**config.mk**
```make
export PLATFORM = asap7
export DESIGN_NAME = branch_ctrl
export DESIGN_NICKNAME = d
export VERILOG_FILES = /design/src/rtl/mips_pkg.sv /design/src/rtl/branch_hazard_detect.sv /design/src/rtl/branch_ctrl.sv
export SDC_FILE = /design/constraint.sdc
export NUM_CORES = 1
export LEC_CHECK = 0
export ABC_AREA = 1
export BUFFER_PORTS_ARGS = -buffer_cell BUFx2_ASAP7_75t_R
export CAP_MARGIN = 5
export CORE_AREA = 1 1 8.9 9.1
export CORNER = TC
export CTS_CLUSTER_SIZE = 14
export DETAILED_ROUTE_END_ITERATION = 8
export DIE_AREA = 0 0 9.9 10.1
export HOLD_SLACK_MARGIN = 5.0
export PLACE_DENSITY = 0.77
export SLEW_MARGIN = 30
export SYNTH_ARGS = -nofsm -noshare
export SYNTH_HDL_FRONTEND = slang
export SYNTH_SLANG_ARGS = --single-unit
```
**constraint.sdc**
```tcl
# times in ps, capacitances in fF
create_clock -name clk -period 870 [get_ports clk]
set_input_delay 217.5 -clock clk [delete_from_list [all_inputs] [get_ports clk]]
set_output_delay 217.5 -clock clk [all_outputs]
set_load 2 [all_outputs]
```
**src/rtl/mips_pkg.sv**
```systemverilog
// Shared MIPS decode constants and branch-controller state encoding.
package mips_pkg;

    localparam logic [5:0] OP_REGIMM = 6'b000001;  // bgez / bltz
    localparam logic [5:0] OP_BEQ    = 6'b000100;
    localparam logic [5:0] OP_BNE    = 6'b000101;
    localparam logic [5:0] OP_BLEZ   = 6'b000110;
    localparam logic [5:0] OP_BGTZ   = 6'b000111;

    typedef enum logic [1:0] {
        ST_IDLE    = 2'd0,
        ST_STALL   = 2'd1,
        ST_RESOLVE = 2'd2
    } br_state_e;

    function automatic logic is_branch_op(input logic [5:0] op);
        return (op == OP_BEQ) || (op == OP_BNE) || (op == OP_BLEZ) ||
               (op == OP_BGTZ) || (op == OP_REGIMM);
    endfunction

    function automatic logic uses_rt(input logic [5:0] op);
        return (op == OP_BEQ) || (op == OP_BNE);
    endfunction

endpackage

```
**src/rtl/branch_hazard_detect.sv**
```systemverilog
// Combinational source-use decode and producer match for a branch sitting in ID.
module branch_hazard_detect
    import mips_pkg::*;
(
    input  logic [15:0] instr_hi,
    input  logic        id_valid,
    input  logic        ex_reg_write,
    input  logic        ex_mem_read,
    input  logic [4:0]  ex_rd,
    input  logic        mem_reg_write,
    input  logic        mem_mem_read,
    input  logic [4:0]  mem_rd,
    output logic        is_branch,
    output logic        ex_load,
    output logic        ex_alu,
    output logic        mem_load,
    output logic        mem_fwd_rs,
    output logic        mem_fwd_rt
);

    logic [5:0] op;
    logic [4:0] rs;
    logic [4:0] rt;
    logic       use_rs;
    logic       use_rt;
    logic       ex_hit;
    logic       mem_rs_hit;
    logic       mem_rt_hit;

    assign op = instr_hi[15:10];
    assign rs = instr_hi[9:5];
    assign rt = instr_hi[4:0];

    // Register 0 is hardwired, so a zero source never creates a dependency.
    assign is_branch = id_valid && is_branch_op(op);
    assign use_rs    = is_branch && (rs != 5'd0);
    assign use_rt    = is_branch && uses_rt(op) && (rt != 5'd0);

    assign ex_hit     = ex_reg_write && ((use_rs && (ex_rd == rs)) || (use_rt && (ex_rd == rt)));
    assign mem_rs_hit = mem_reg_write && use_rs && (mem_rd == rs);
    assign mem_rt_hit = mem_reg_write && use_rt && (mem_rd == rt);

    assign ex_load    = ex_hit && ex_mem_read;
    assign ex_alu     = ex_hit && !ex_mem_read;
    assign mem_load   = (mem_rs_hit || mem_rt_hit) && mem_mem_read;
    assign mem_fwd_rs = mem_rs_hit && !mem_mem_read;
    assign mem_fwd_rt = mem_rt_hit && !mem_mem_read;

endmodule

```
**src/rtl/branch_ctrl.sv**
```systemverilog
// ID-stage branch controller: hazard stalls, forwarding selects, taken/flush and stall counter.
module branch_ctrl
    import mips_pkg::*;
(
    input  logic        clk,
    input  logic        rst,
    input  logic [31:0] IF_ID_instr,
    input  logic        ID_valid,
    input  logic        ID_EX_RegWrite,
    input  logic        ID_EX_MemRead,
    input  logic [4:0]  ID_EX_rd,
    input  logic        EX_MEM_RegWrite,
    input  logic        EX_MEM_MemRead,
    input  logic [4:0]  EX_MEM_rd,
    input  logic        Compare_o,
    output logic        stall_o,
    output logic        bubble_o,
    output logic        fwd_rs_o,
    output logic        fwd_rt_o,
    output logic        branch_taken_o,
    output logic        flush_o,
    output logic [15:0] stall_cnt_o
);

    logic is_branch, ex_load, ex_alu, mem_load, mem_fwd_rs, mem_fwd_rt;
    logic unused_instr_lo;

    assign unused_instr_lo = ^IF_ID_instr[15:0];

    branch_hazard_detect u_hazard (
        .instr_hi      (IF_ID_instr[31:16]),
        .id_valid      (ID_valid),
        .ex_reg_write  (ID_EX_RegWrite),
        .ex_mem_read   (ID_EX_MemRead),
        .ex_rd         (ID_EX_rd),
        .mem_reg_write (EX_MEM_RegWrite),
        .mem_mem_read  (EX_MEM_MemRead),
        .mem_rd        (EX_MEM_rd),
        .is_branch     (is_branch),
        .ex_load       (ex_load),
        .ex_alu        (ex_alu),
        .mem_load      (mem_load),
        .mem_fwd_rs    (mem_fwd_rs),
        .mem_fwd_rt    (mem_fwd_rt)
    );

    br_state_e   state_q, state_d;
    logic [1:0]  cnt_q, cnt_d;
    logic        flush_q, flush_d;
    logic [15:0] stall_cnt_q, stall_cnt_d;
    logic        stall, bubble, fwd_rs, fwd_rt, taken;

    always_comb begin
        state_d = state_q;
        cnt_d   = cnt_q;
        stall   = 1'b0;
        bubble  = 1'b0;
        fwd_rs  = 1'b0;
        fwd_rt  = 1'b0;
        taken   = 1'b0;
        unique case (state_q)
            ST_IDLE: begin
                // The instruction behind a taken branch is being flushed, so ignore it.
                if (is_branch && !flush_q) begin
                    if (ex_load) begin
                        state_d = ST_STALL;
                        cnt_d   = 2'd2;
                    end else if (ex_alu || mem_load) begin
                        state_d = ST_STALL;
                        cnt_d   = 2'd1;
                    end else begin
                        fwd_rs = mem_fwd_rs;
                        fwd_rt = mem_fwd_rt;
                        taken  = Compare_o;
                    end
                end
            end
            ST_STALL: begin
                // Losing the branch mid-stall aborts quietly back to IDLE.
                if (!is_branch) begin
                    state_d = ST_IDLE;
                    cnt_d   = 2'd0;
                end else begin
                    stall  = 1'b1;
                    bubble = 1'b1;
                    cnt_d  = cnt_q - 2'd1;
                    if (cnt_q == 2'd1) state_d = ST_RESOLVE;
                end
            end
            ST_RESOLVE: begin
                state_d = ST_IDLE;
                if (is_branch) begin
                    fwd_rs = mem_fwd_rs;
                    fwd_rt = mem_fwd_rt;
                    taken  = Compare_o;
                end
            end
            default: state_d = ST_IDLE;
        endcase
    end

    always_comb begin
        flush_d     = taken;
        stall_cnt_d = stall_cnt_q;
        if (stall && (stall_cnt_q != 16'hFFFF)) stall_cnt_d = stall_cnt_q + 16'd1;
    end

    always_ff @(posedge clk or posedge rst) begin
        if (rst) begin
            state_q     <= ST_IDLE;
            cnt_q       <= '0;
            flush_q     <= 1'b0;
            stall_cnt_q <= '0;
        end else begin
            state_q     <= state_d;
            cnt_q       <= cnt_d;
            flush_q     <= flush_d;
            stall_cnt_q <= stall_cnt_d;
        end
    end

    // Combinational outputs are masked so reset silences them without waiting for a clock.
    assign stall_o        = stall  && !rst;
    assign bubble_o       = bubble && !rst;
    assign fwd_rs_o       = fwd_rs && !rst;
    assign fwd_rt_o       = fwd_rt && !rst;
    assign branch_taken_o = taken  && !rst;
    assign flush_o        = flush_q;
    assign stall_cnt_o    = stall_cnt_q;

endmodule

```
==> results.json, run 1 <==
{
  "status": "complete, no violations",
  "via_count": 2032,
  "ir_worst_vdd_uv": 431,
  "clock_buffers_created_by_tritoncts": 3,
  "post_synthesis_cell_count": 233,
  "synth_xor_area_frac": 0.144,
  "final-seq-area_um2": 7.96,
  "first_iter_violations": 12,
  "cts.reportedPaths.clkPinSlew_ps": 38,
  "die-area_um2": 100,
  "post-synth-top-area-cell": "DFFASRHQNx1",
  "antenna_cells": 0,
  "drcViolationCount": 0,
  "total_grt_overflow": 0,
  "dp.cells": 363,
  "post-route-min-period_ps": 695,
  "syn2layout_area_growth_pct": 21.9,
  "final-hold-violation-count": 0,
  "grt_pass1_wl_um": 825,
  "fp.dieH_um": 10.1,
  "slew_headroom": 0.317,
  "dr.pass1.iters": 2,
  "mappedNetlistArea_um2": 30.0,
  "vias_in_the_first_global_route": 2067,
  "critPathRequiredTime_ps": 653,
  "synth_area_leaders": "DFFASRHQNx1, XOR2x2, NAND2x1, NOR2x1, OAI21x1",
  "clock.fmax_mhz": 1440,
  "drt.antenna.violating_nets": 0,
  "critical_path_peak_fanout": 4,
  "placeableCoreArea_um2": 61.3,
  "yosys.area_share.adder": 0,
  "cts_buffer_depth": 2,
  "clock_skew_ps": 5.22,
  "ys_types": 27,
  "post-dp-hpwl_um": 430,
  "clock_sinks": 21,
  "worstSetupPathType": "in -> out",
  "tritoncts_clock_tree": "built",
  "fp-row-count": 29,
  "worst-endpoint-arrival_ps": 478,
  "critPathLaunchType": "primary input",
  "leading_cell_type_in_the_layout_fill_and_taps_excluded": "BUFx2",
  "synth.yosys.warnings": 1,
  "final.period_utilization": 0.799,
  "initial_core_util": 0.490,
  "num-nets-final": 360,
  "floorplan.io_pins": 72,
  "multiInputGateArea_um2": 19.6,
  "ctsHtreeMaxLevel": 1,
  "layout-drive-gt1-share": 0.356,
  "grt_start_max_net_pins": 24,
  "n_fill_cell": 340,
  "postCtsSetupBuffers": 0,
  "setup_total_negative_slack_ps": 0,
  "drv_cap": 0,
  "worst_skew_pair.late_latency_ps": 48,
  "clock-root-buffer": "BUFx2",
  "final_cells": 367,
  "dp_worst_setup_slack_ps": 171,
  "grt_setup_unrepaired": "false",
  "global_route.usage.total": 0.0627,
  "die_x_um": 9.90,
  "wire_per_inst_um": 1.30,
  "finalSetupViolations": 0,
  "final_critical_path_setup_slack_ps": 175,
  "post_synth_and_or_nand_nor_area_fraction": 0.373,
  "most-common-layout-cells": "BUFx2, INVx1, NAND2x1, NOR2x1",
  "post_cts_resized": 0,
  "worstSetupEndpointType": "primary output",
  "cts_hold_buf": 0,
  "total_leakage_power_nw": 28.8,
  "postSynthAreaPerCell_um2": 0.129,
  "dominant_combinational_cell_family_by_area_after_synthesis": "simple AND/OR/NAND/NOR gates",
  "routed_wirelength_um": 477,
  "cellPowerDensity_nw_per_um2": 1320,
  "worst-slew-pin-transition_ps": 218,
  "timing.hold.worst.class": "reg -> reg",
  "detail_route.vias_per_cell": 5.54,
  "synth_compound_area_frac": 0.135,
  "netlist.area_leader.share": 0.265,
  "finalMaxSlewViolations": 0,
  "seq_area_frac_synth": 0.265,
  "port_buffer_count": 55,
  "place_congestion": 0.533,
  "synth-seq-cells": 21
}
==> power by group <==
part           switching [W]  internal [W]
combinational     0.00000734    0.00000624
sequential     0.00000000884     0.0000173
clock             0.00000890    0.00000838
total              0.0000163     0.0000319
==> path summary, 6_finish.rpt <==
| kind | from | end | slack, ps | cells after the start |
|---|---|---|---|---|
| hold / removal | stall_cnt_o[15] | stall_cnt_o[15] | 59 | 1 |
| hold reg to reg | stall_cnt_o[15] | stall_cnt_o[15] | 59 | 1 |
| max in group asynchronous | rst | stall_cnt_o[7] | 620 | 2 |
| min in group asynchronous | rst | flush_o | 215 | 2 |
| setup reg to reg | stall_cnt_o[0] | stall_cnt_o[0] | 472 | 8 |
| setup / recovery | IF_ID_instr[30] | fwd_rt_o | 175 | 12 |
==> cells by family (layout without fill, tap and decap cells) <==
family                    count (synthesis)  in the layout
AOI/OAI and AO/OA                        36             36
xor gates and xnor gates                 27             27
and+or+nand+nor                         102            102
buffers and inverters                    46            102
other                                     1             21
DFF                                      21             21
==> synth_stat cells (all sizes together) <==
cell type / count
INV: 43
NAND2: 33
NOR2: 30
DFFASRHQN: 21
OAI21: 21
XOR2: 19
NAND3: 14
AND3: 10
XNOR2: 8
AOI21: 7
OA21: 7
NOR3: 6
AND2: 3
BUF: 3
AND4: 2
OR2: 2
OR3: 2
AO21: 1
TIEHI: 1
==> through the flow <==
step / instance area, um2 / total power [W] / utilization / hold WS (ps)
3_5_place_dp: 36.2 / 0.0000316 / 0.590 / 61.4
5_1_grt: 36.6 / 0.0000499 / 0.597 / 61.5
3_3_place_gp: 36.2 / 0.0000315 / 0.590 / 60.9
4_1_cts: 36.6 / 0.0000483 / 0.597 / 59.6
6_report: 36.6 / 0.0000482 / 0.597 / 59.1
2_1_floorplan: 30.9 / 0.0000271 / - / 58.3
==> critical path, cell delays in order <==
cell     delay, ps
BUFx2           14
NOR2x1          18
INVx1           20
NOR2x1          17
NAND2x1         30
NOR2x1          28
NAND3x1         30
AOI21x1         21
NOR2x1          16
AOI21x1         23
NOR3x1          16
BUFx2           24
==> sequential cells by signal, indices dropped and copies added (netlist names) <==
signal       cells
state_q          2
flush_o          1
stall_cnt_o     16
cnt_q            2
==> layout make-up <==
cell class | count | share of cell area
well taps | 58 | 0.0462
multi-input cells | 165 | 0.535
clock buffers | 4 | 0.0115
repair buffers | 55 | 0.109
flip-flops and latches | 21 | 0.217
inverters | 43 | 0.0553
tie cells | 21 | 0.0251
==> routing by layer <==
metal,global-route usage,wire (um),share of wire
M5,0.0246,18,0.038
M2,0.118,169,0.35
M4,0.0288,50,0.10
M3,0.134,238,0.50
M7,0,0,0
M6,0,0,0
Note: power is estimated with default switching activity, not from simulation.
==> run 2: changes to the inputs <==
- ABC_AREA: 1 -> 0
- CORE_AREA: 1 1 8.9 9.1 -> 1 1 8.1 8.3
- DIE_AREA: 0 0 9.9 10.1 -> 0 0 9.1 9.3
- clock period: 870 -> 620 ps (I/O delays scaled with it)
==> run 2 against run 1 <==
Effect of this change:
- sequential power rose by 41%
- power increased by 19%
- worst hold slack improved by 4.7 ps
- critical path type unchanged
- combinational power increased by 9%
==> results.json, run 2 <==
{
  "clock.fmax_mhz": 1810,
  "synth_compound_area_frac": 0.111,
  "worst-endpoint-arrival_ps": 398,
  "die_x_um": 9.10,
  "finalInstanceArea_um2": 28.6,
  "vias_in_the_first_global_route": 1688,
  "tritoncts_clock_tree": "built",
  "clock_skew_ps": 5.11,
  "fp-row-count": 26,
  "clock_sinks": 21,
  "synth.yosys.warnings": 1,
  "synth_xor_area_frac": 0.207,
  "ys_types": 30,
  "post_synthesis_cell_count": 158,
  "worst-slew-pin-transition_ps": 85.2,
  "most-common-layout-cells": "BUFx2, INVx1, XNOR2x2, DFFASRHQNx1, TIEHIx1",
  "post_cts_resized": 0,
  "cts.reportedPaths.clkPinSlew_ps": 33,
  "yosys.area_share.adder": 0,
  "drt.antenna.violating_nets": 0,
  "postCtsSetupBuffers": 0,
  "hold_path_end": "stall_cnt_o[13]",
  "worstSetupEndpointType": "primary output",
  "whs_path_depth": 1,
  "clock-root-buffer": "BUFx2",
  "num-nets-final": 287,
  "status": "complete, no violations",
  "cts_buffer_depth": 2,
  "postSynthAreaPerCell_um2": 0.139,
  "detail_route.vias_per_cell": 5.96,
  "netlist.area_leader.share": 0.362,
  "place_congestion": 0.525,
  "synth_async_sr_flop_share": 1.00,
  "grt_setup_unrepaired": "false",
  "netlist_top_cells_count": "INVx1, XNOR2x2, DFFASRHQNx1",
  "routed_wirelength_um": 408,
  "first_iter_violations": 2,
  "synth_area_leaders": "DFFASRHQNx1, XNOR2x2, INVx1, AND2x2, AND3x1",
  "final.period_utilization": 0.892,
  "drv_cap": 0,
  "worstSetupPathType": "in -> out",
  "worstReg2RegEnd": "stall_cnt_o[12]",
  "critical_path_peak_fanout": 5,
  "layout.core_utilization": 0.576,
  "synth-seq-cells": 21,
  "dr.pass1.iters": 3,
  "largest_register_ff_count": 16,
  "post-dp-hpwl_um": 358,
  "most_frequent_cell_after_synthesis": "INVx1",
  "synth_ff_type": "DFFASRHQNx1",
  "die-area_um2": 84.6,
  "port_buffer_count": 55,
  "dominant_combinational_cell_family_by_area_after_synthesis": "simple AND/OR/NAND/NOR gates",
  "grt_pass1_wl_um": 701,
  "regToRegStartpoint": "stall_cnt_o[1]",
  "fp.dieH_um": 9.30,
  "post-route-min-period_ps": 553,
  "post_synth_and_or_nand_nor_area_fraction": 0.256,
  "floorplan.io_pins": 72,
  "finalMaxSlewViolations": 0,
  "grt_start_max_net_pins": 14,
  "leading_cell_type_in_the_layout_fill_and_taps_excluded": "BUFx2",
  "clock_buffers_created_by_tritoncts": 3,
  "layout-drive-gt1-share": 0.445,
  "drcViolationCount": 0,
  "initial_core_util": 0.443,
  "ctsHtreeMaxLevel": 1,
  "critPathRequiredTime_ps": 465,
  "cellPowerDensity_nw_per_um2": 2010,
  "critPathLaunchType": "primary input",
  "dpl_cell_area_um2": 28.3,
  "total_leakage_power_nw": 22.6,
  "slew_headroom": 0.734,
  "placeableCoreArea_um2": 49.7,
  "timing.hold.worst.class": "reg -> reg",
  "path_depth_of_the_worst_reg2reg_path": 7,
  "syn2layout_area_growth_pct": 30.1,
  "mappedNetlistArea_um2": 22.0,
  "hold_path_startpoint": "stall_cnt_o[13]",
  "post-synth-top-area-cell": "DFFASRHQNx1",
  "final-hold-violation-count": 0,
  "antenna_cells": 0,
  "worst-r2r-setup-slack_ps": 225,
  "wire_per_inst_um": 1.42,
  "finalPower_w": 0.0000575,
  "cts_hold_buf": 0,
  "setup_total_negative_slack_ps": 0,
  "ir_worst_vdd_uv": 683,
  "finalSetupViolations": 0,
  "via_count": 1717,
  "worst_skew_pair.late_latency_ps": 48,
  "global_route.usage.total": 0.0637,
  "seq_area_frac_synth": 0.362,
  "total_grt_overflow": 0
}
run 2: cell types whose count changed in the layout (fill, tap and decap cells not counted), sizes merged, moves of 7 or more:
cell / delta
INV: -15
NAND2: -25
NAND3: -14
NOR2: -26
OAI21: -18
OR5: +7
XNOR2: +20
XOR2: -19
run 2: per-layer routing:
metal  routed length, um  vias to the layer above  track usage
M6                     0                        0            0
M2                   139                      899        0.131
M1                     -                      670            -
M7                     0                        -            0
M5                    28                        0       0.0275
M3                   194                      112        0.121
M4                    45                       36       0.0342
run 2: where the power goes:
| part | internal [W] | switching, W | leakage [nW] | total [W] |
|---|---|---|---|---|
| logic | 0.00000829 | 0.00000652 | 19.1 | 0.0000148 |
| clock network | 0.00000660 | 0.0000117 | 0.273 | 0.0000183 |
| registers | 0.0000243 | 0.0000000408 | 3.28 | 0.0000244 |
run 2: kinds of logic after synthesis:
| logic type | after synthesis |
|---|---|
| simple gates | 58 |
| flops | 21 |
| buf+inv | 30 |
| compound gates | 20 |
| xor+xnor | 28 |
| other cells | 1 |
run 2: through the flow:
| step | hold slack [ps] | cells | worst slack [ps] |
|---|---|---|---|
| after CTS | 63.7 | 288 | 66.8 |
| after global routing | 66.8 | 288 | 59.8 |
| after global placement | 64.7 | 284 | 67.4 |
| final | 63.8 | 288 | 66.7 |
| after floorplan | 61.1 | 178 | 118 |
| after detailed placement | 65.7 | 284 | 67.0 |
run 2: cell type report:
class,instances,area [um2]
multi-input cells,106,12.6
clock buffers,4,0.292
inverters,28,1.22
fillers,273,21.0
repair buffers,56,4.10
well taps,52,1.52
tie cells,21,0.919
flip-flops and latches,21,7.96
run 2: how the worst max path moves through the flow:
stage,startpoint,end,depth (start not counted)
6_report,IF_ID_instr[25],fwd_rt_o,8
5_1_grt,IF_ID_instr[25],fwd_rt_o,8
4_1_cts,IF_ID_instr[25],fwd_rs_o,8
3_5_place_dp,IF_ID_instr[25],fwd_rs_o,8
3_3_place_gp,IF_ID_instr[25],fwd_rs_o,8
2_1_floorplan,EX_MEM_rd[1],fwd_rs_o,7
run 2: critical path, cell delays in order:
cell	delay (ps)
BUFx2	21
OR5x1	55
AND3x1	24
AO22x1	28
AO211x2	33
OAI21x1	24
AND4x1	34
BUFx2	22
==> run 3: changes to the inputs <==
- CELL_PAD_IN_SITES_DETAIL_PLACEMENT: unset -> 0
- CELL_PAD_IN_SITES_GLOBAL_PLACEMENT: unset -> 1
- CORE_AREA: 1 1 8.1 8.3 -> 1 1 8.4 9.3
- DIE_AREA: 0 0 9.1 9.3 -> 0 0 9.4 10.3
- PLACE_DENSITY: 0.77 -> unset
- PLACE_DENSITY_LB_ADDON: unset -> 0.1
- clock period: 620 -> 568 ps (I/O delays scaled with it)
==> run 3 against run 2 <==
Effect of this change:
- core utilization is 9.1 points lower
- sequential cell count stayed put
- sequential share of layout area decreased by 0.22 points
- setup slack worse by 26 ps
- first-iteration DRC count grew to 18 times the previous value
- power rose by 9.7%
- clock power grew 11%
- highest routed layer unchanged
- clock skew shrank 0.70 ps
- critical path depth did not move
- worst hold slack worse by 0.70 ps
- count of clock-buffer cells in the layout did not move
- wire length is 5.4% higher
- largest power group unchanged
==> results.json, run 3 (synthesis gave the netlist of run 2 again) <==
{
  "status": "complete, no violations",
  "clock_skew_ps": 4.41,
  "critical_path_peak_fanout": 5,
  "finalInstanceArea_um2": 28.9,
  "regToRegStartpoint": "stall_cnt_o[1]",
  "floorplan.io_pins": 72,
  "tritoncts_clock_tree": "built",
  "leading_cell_type_in_the_layout_fill_and_taps_excluded": "BUFx2",
  "finalSetupViolations": 0,
  "syn2layout_area_growth_pct": 31.1,
  "num-nets-final": 287,
  "critPathLaunch": "IF_ID_instr[25]",
  "finalPower_w": 0.0000630,
  "port_buffer_count": 55,
  "worstSetupPathType": "in -> out",
  "first_iter_violations": 36,
  "layout-drive-gt1-share": 0.445,
  "final-hold-violation-count": 0,
  "grt_start_max_net_pins": 17,
  "final_cells": 296,
  "critPathRequiredTime_ps": 426,
  "ir_worst_vdd_uv": 665,
  "wire_per_inst_um": 1.45,
  "grt_pass1_wl_um": 715,
  "via_count": 1692,
  "finalMaxSlewViolations": 0,
  "drv_cap": 0,
  "post-route-min-period_ps": 528,
  "cts_buffer_depth": 2,
  "hold_path_startpoint": "stall_cnt_o[13]",
  "drt.antenna.violating_nets": 0,
  "total_grt_overflow": 0,
  "final.period_utilization": 0.929,
  "cellPowerDensity_nw_per_um2": 2190,
  "largest_register_ff_count": 16,
  "die_x_um": 9.40,
  "clock_sinks": 21,
  "total_leakage_power_nw": 22.6,
  "dpl_cell_area_um2": 28.6,
  "fp.dieH_um": 10.3,
  "cts_hold_buf": 0,
  "clock.fmax_mhz": 1890,
  "post-dp-hpwl_um": 377,
  "antenna_cells": 0,
  "most-common-layout-cells": "BUFx2, INVx1, XNOR2x2, DFFASRHQNx1, TIEHIx1",
  "critPathLaunchType": "primary input",
  "die-area_um2": 96.8,
  "grt_setup_unrepaired": "false",
  "fp-row-count": 30,
  "initial_core_util": 0.370,
  "postCtsSetupBuffers": 0,
  "worst-endpoint-arrival_ps": 386,
  "global_route.usage.total": 0.0566,
  "timing.hold.worst.class": "reg -> reg",
  "clock-root-buffer": "BUFx2",
  "slew_headroom": 0.767,
  "worst-slew-pin-transition_ps": 74.4,
  "dp.cells": 292,
  "clock_buffers_created_by_tritoncts": 3,
  "post_cts_resized": 0,
  "drcViolationCount": 0,
  "setup_total_negative_slack_ps": 0,
  "vias_in_the_first_global_route": 1704,
  "cts.reportedPaths.clkPinSlew_ps": 36,
  "ctsHtreeMaxLevel": 1,
  "worst_skew_pair.late_latency_ps": 47,
  "worstSetupEndpointType": "primary output",
  "dr.pass1.iters": 3,
  "detail_route.vias_per_cell": 5.72,
  "place_congestion": 0.525,
  "placeableCoreArea_um2": 59.5,
  "routed_wirelength_um": 430
}
run 3: cell counts in the layout (fill, tap and decap cells not counted):
Identical to the previous run, type by type.
run 3: stage by stage:
stage,setup WS (ps),util,hold WS [ps]
after CTS,38.0,0.485,63.9
after floorplan,92.1,-,61.1
after detailed placement,38.9,0.480,66.0
after global placement,37.7,0.480,66.3
after global routing,29.5,0.485,66.6
final,40.3,0.485,63.1
run 3: final timing paths:
check / to / cells past startpoint / slack [ps]
max: fwd_rs_o / 8 / 40
min reg2reg: stall_cnt_o[13] / 1 / 63
min in group asynchronous: flush_o / 2 / 101
max reg2reg: stall_cnt_o[12] / 7 / 178
max in group asynchronous: stall_cnt_o[5] / 3 / 394
min: stall_cnt_o[13] / 1 / 63
run 3: final cells by class:
type / instances / area (um2)
tie cells: 21 / 0.919
inverters: 28 / 1.22
repair buffers: 56 / 4.10
well taps: 60 / 1.75
flip-flops and latches: 21 / 7.96
fillers: 352 / 30.6
clock buffers: 4 / 0.292
multi-input cells: 106 / 12.6
run 3: worst max-delay path: stages:
cell     delay (ps)
BUFx2            21
OR5x1            55
AND4x1           23
AO32x1           31
AO211x2          32
OAI21x1          24
AND4x1           34
BUFx2            23
run 3: per-layer routing:
| metal | up-vias | wire [um] | track usage |
|---|---|---|---|
| M2 | 920 | 152 | 0.109 |
| M7 | - | 0 | 0 |
| M6 | 0 | 0 | 0 |
| M5 | 0 | 17 | 0.0232 |
| M3 | 81 | 207 | 0.113 |
| M1 | 671 | - | - |
| M4 | 20 | 53 | 0.0319 |
run 3: where the power goes:
group / total, W / leakage (nW) / internal, W / switching [W]
logic: 0.0000162 / 19.1 / 0.00000904 / 0.00000713
registers: 0.0000266 / 3.28 / 0.0000265 / 0.0000000440
clock network: 0.0000203 / 0.273 / 0.00000721 / 0.0000131
total: 0.0000630 / 22.6 / 0.0000428 / 0.0000202
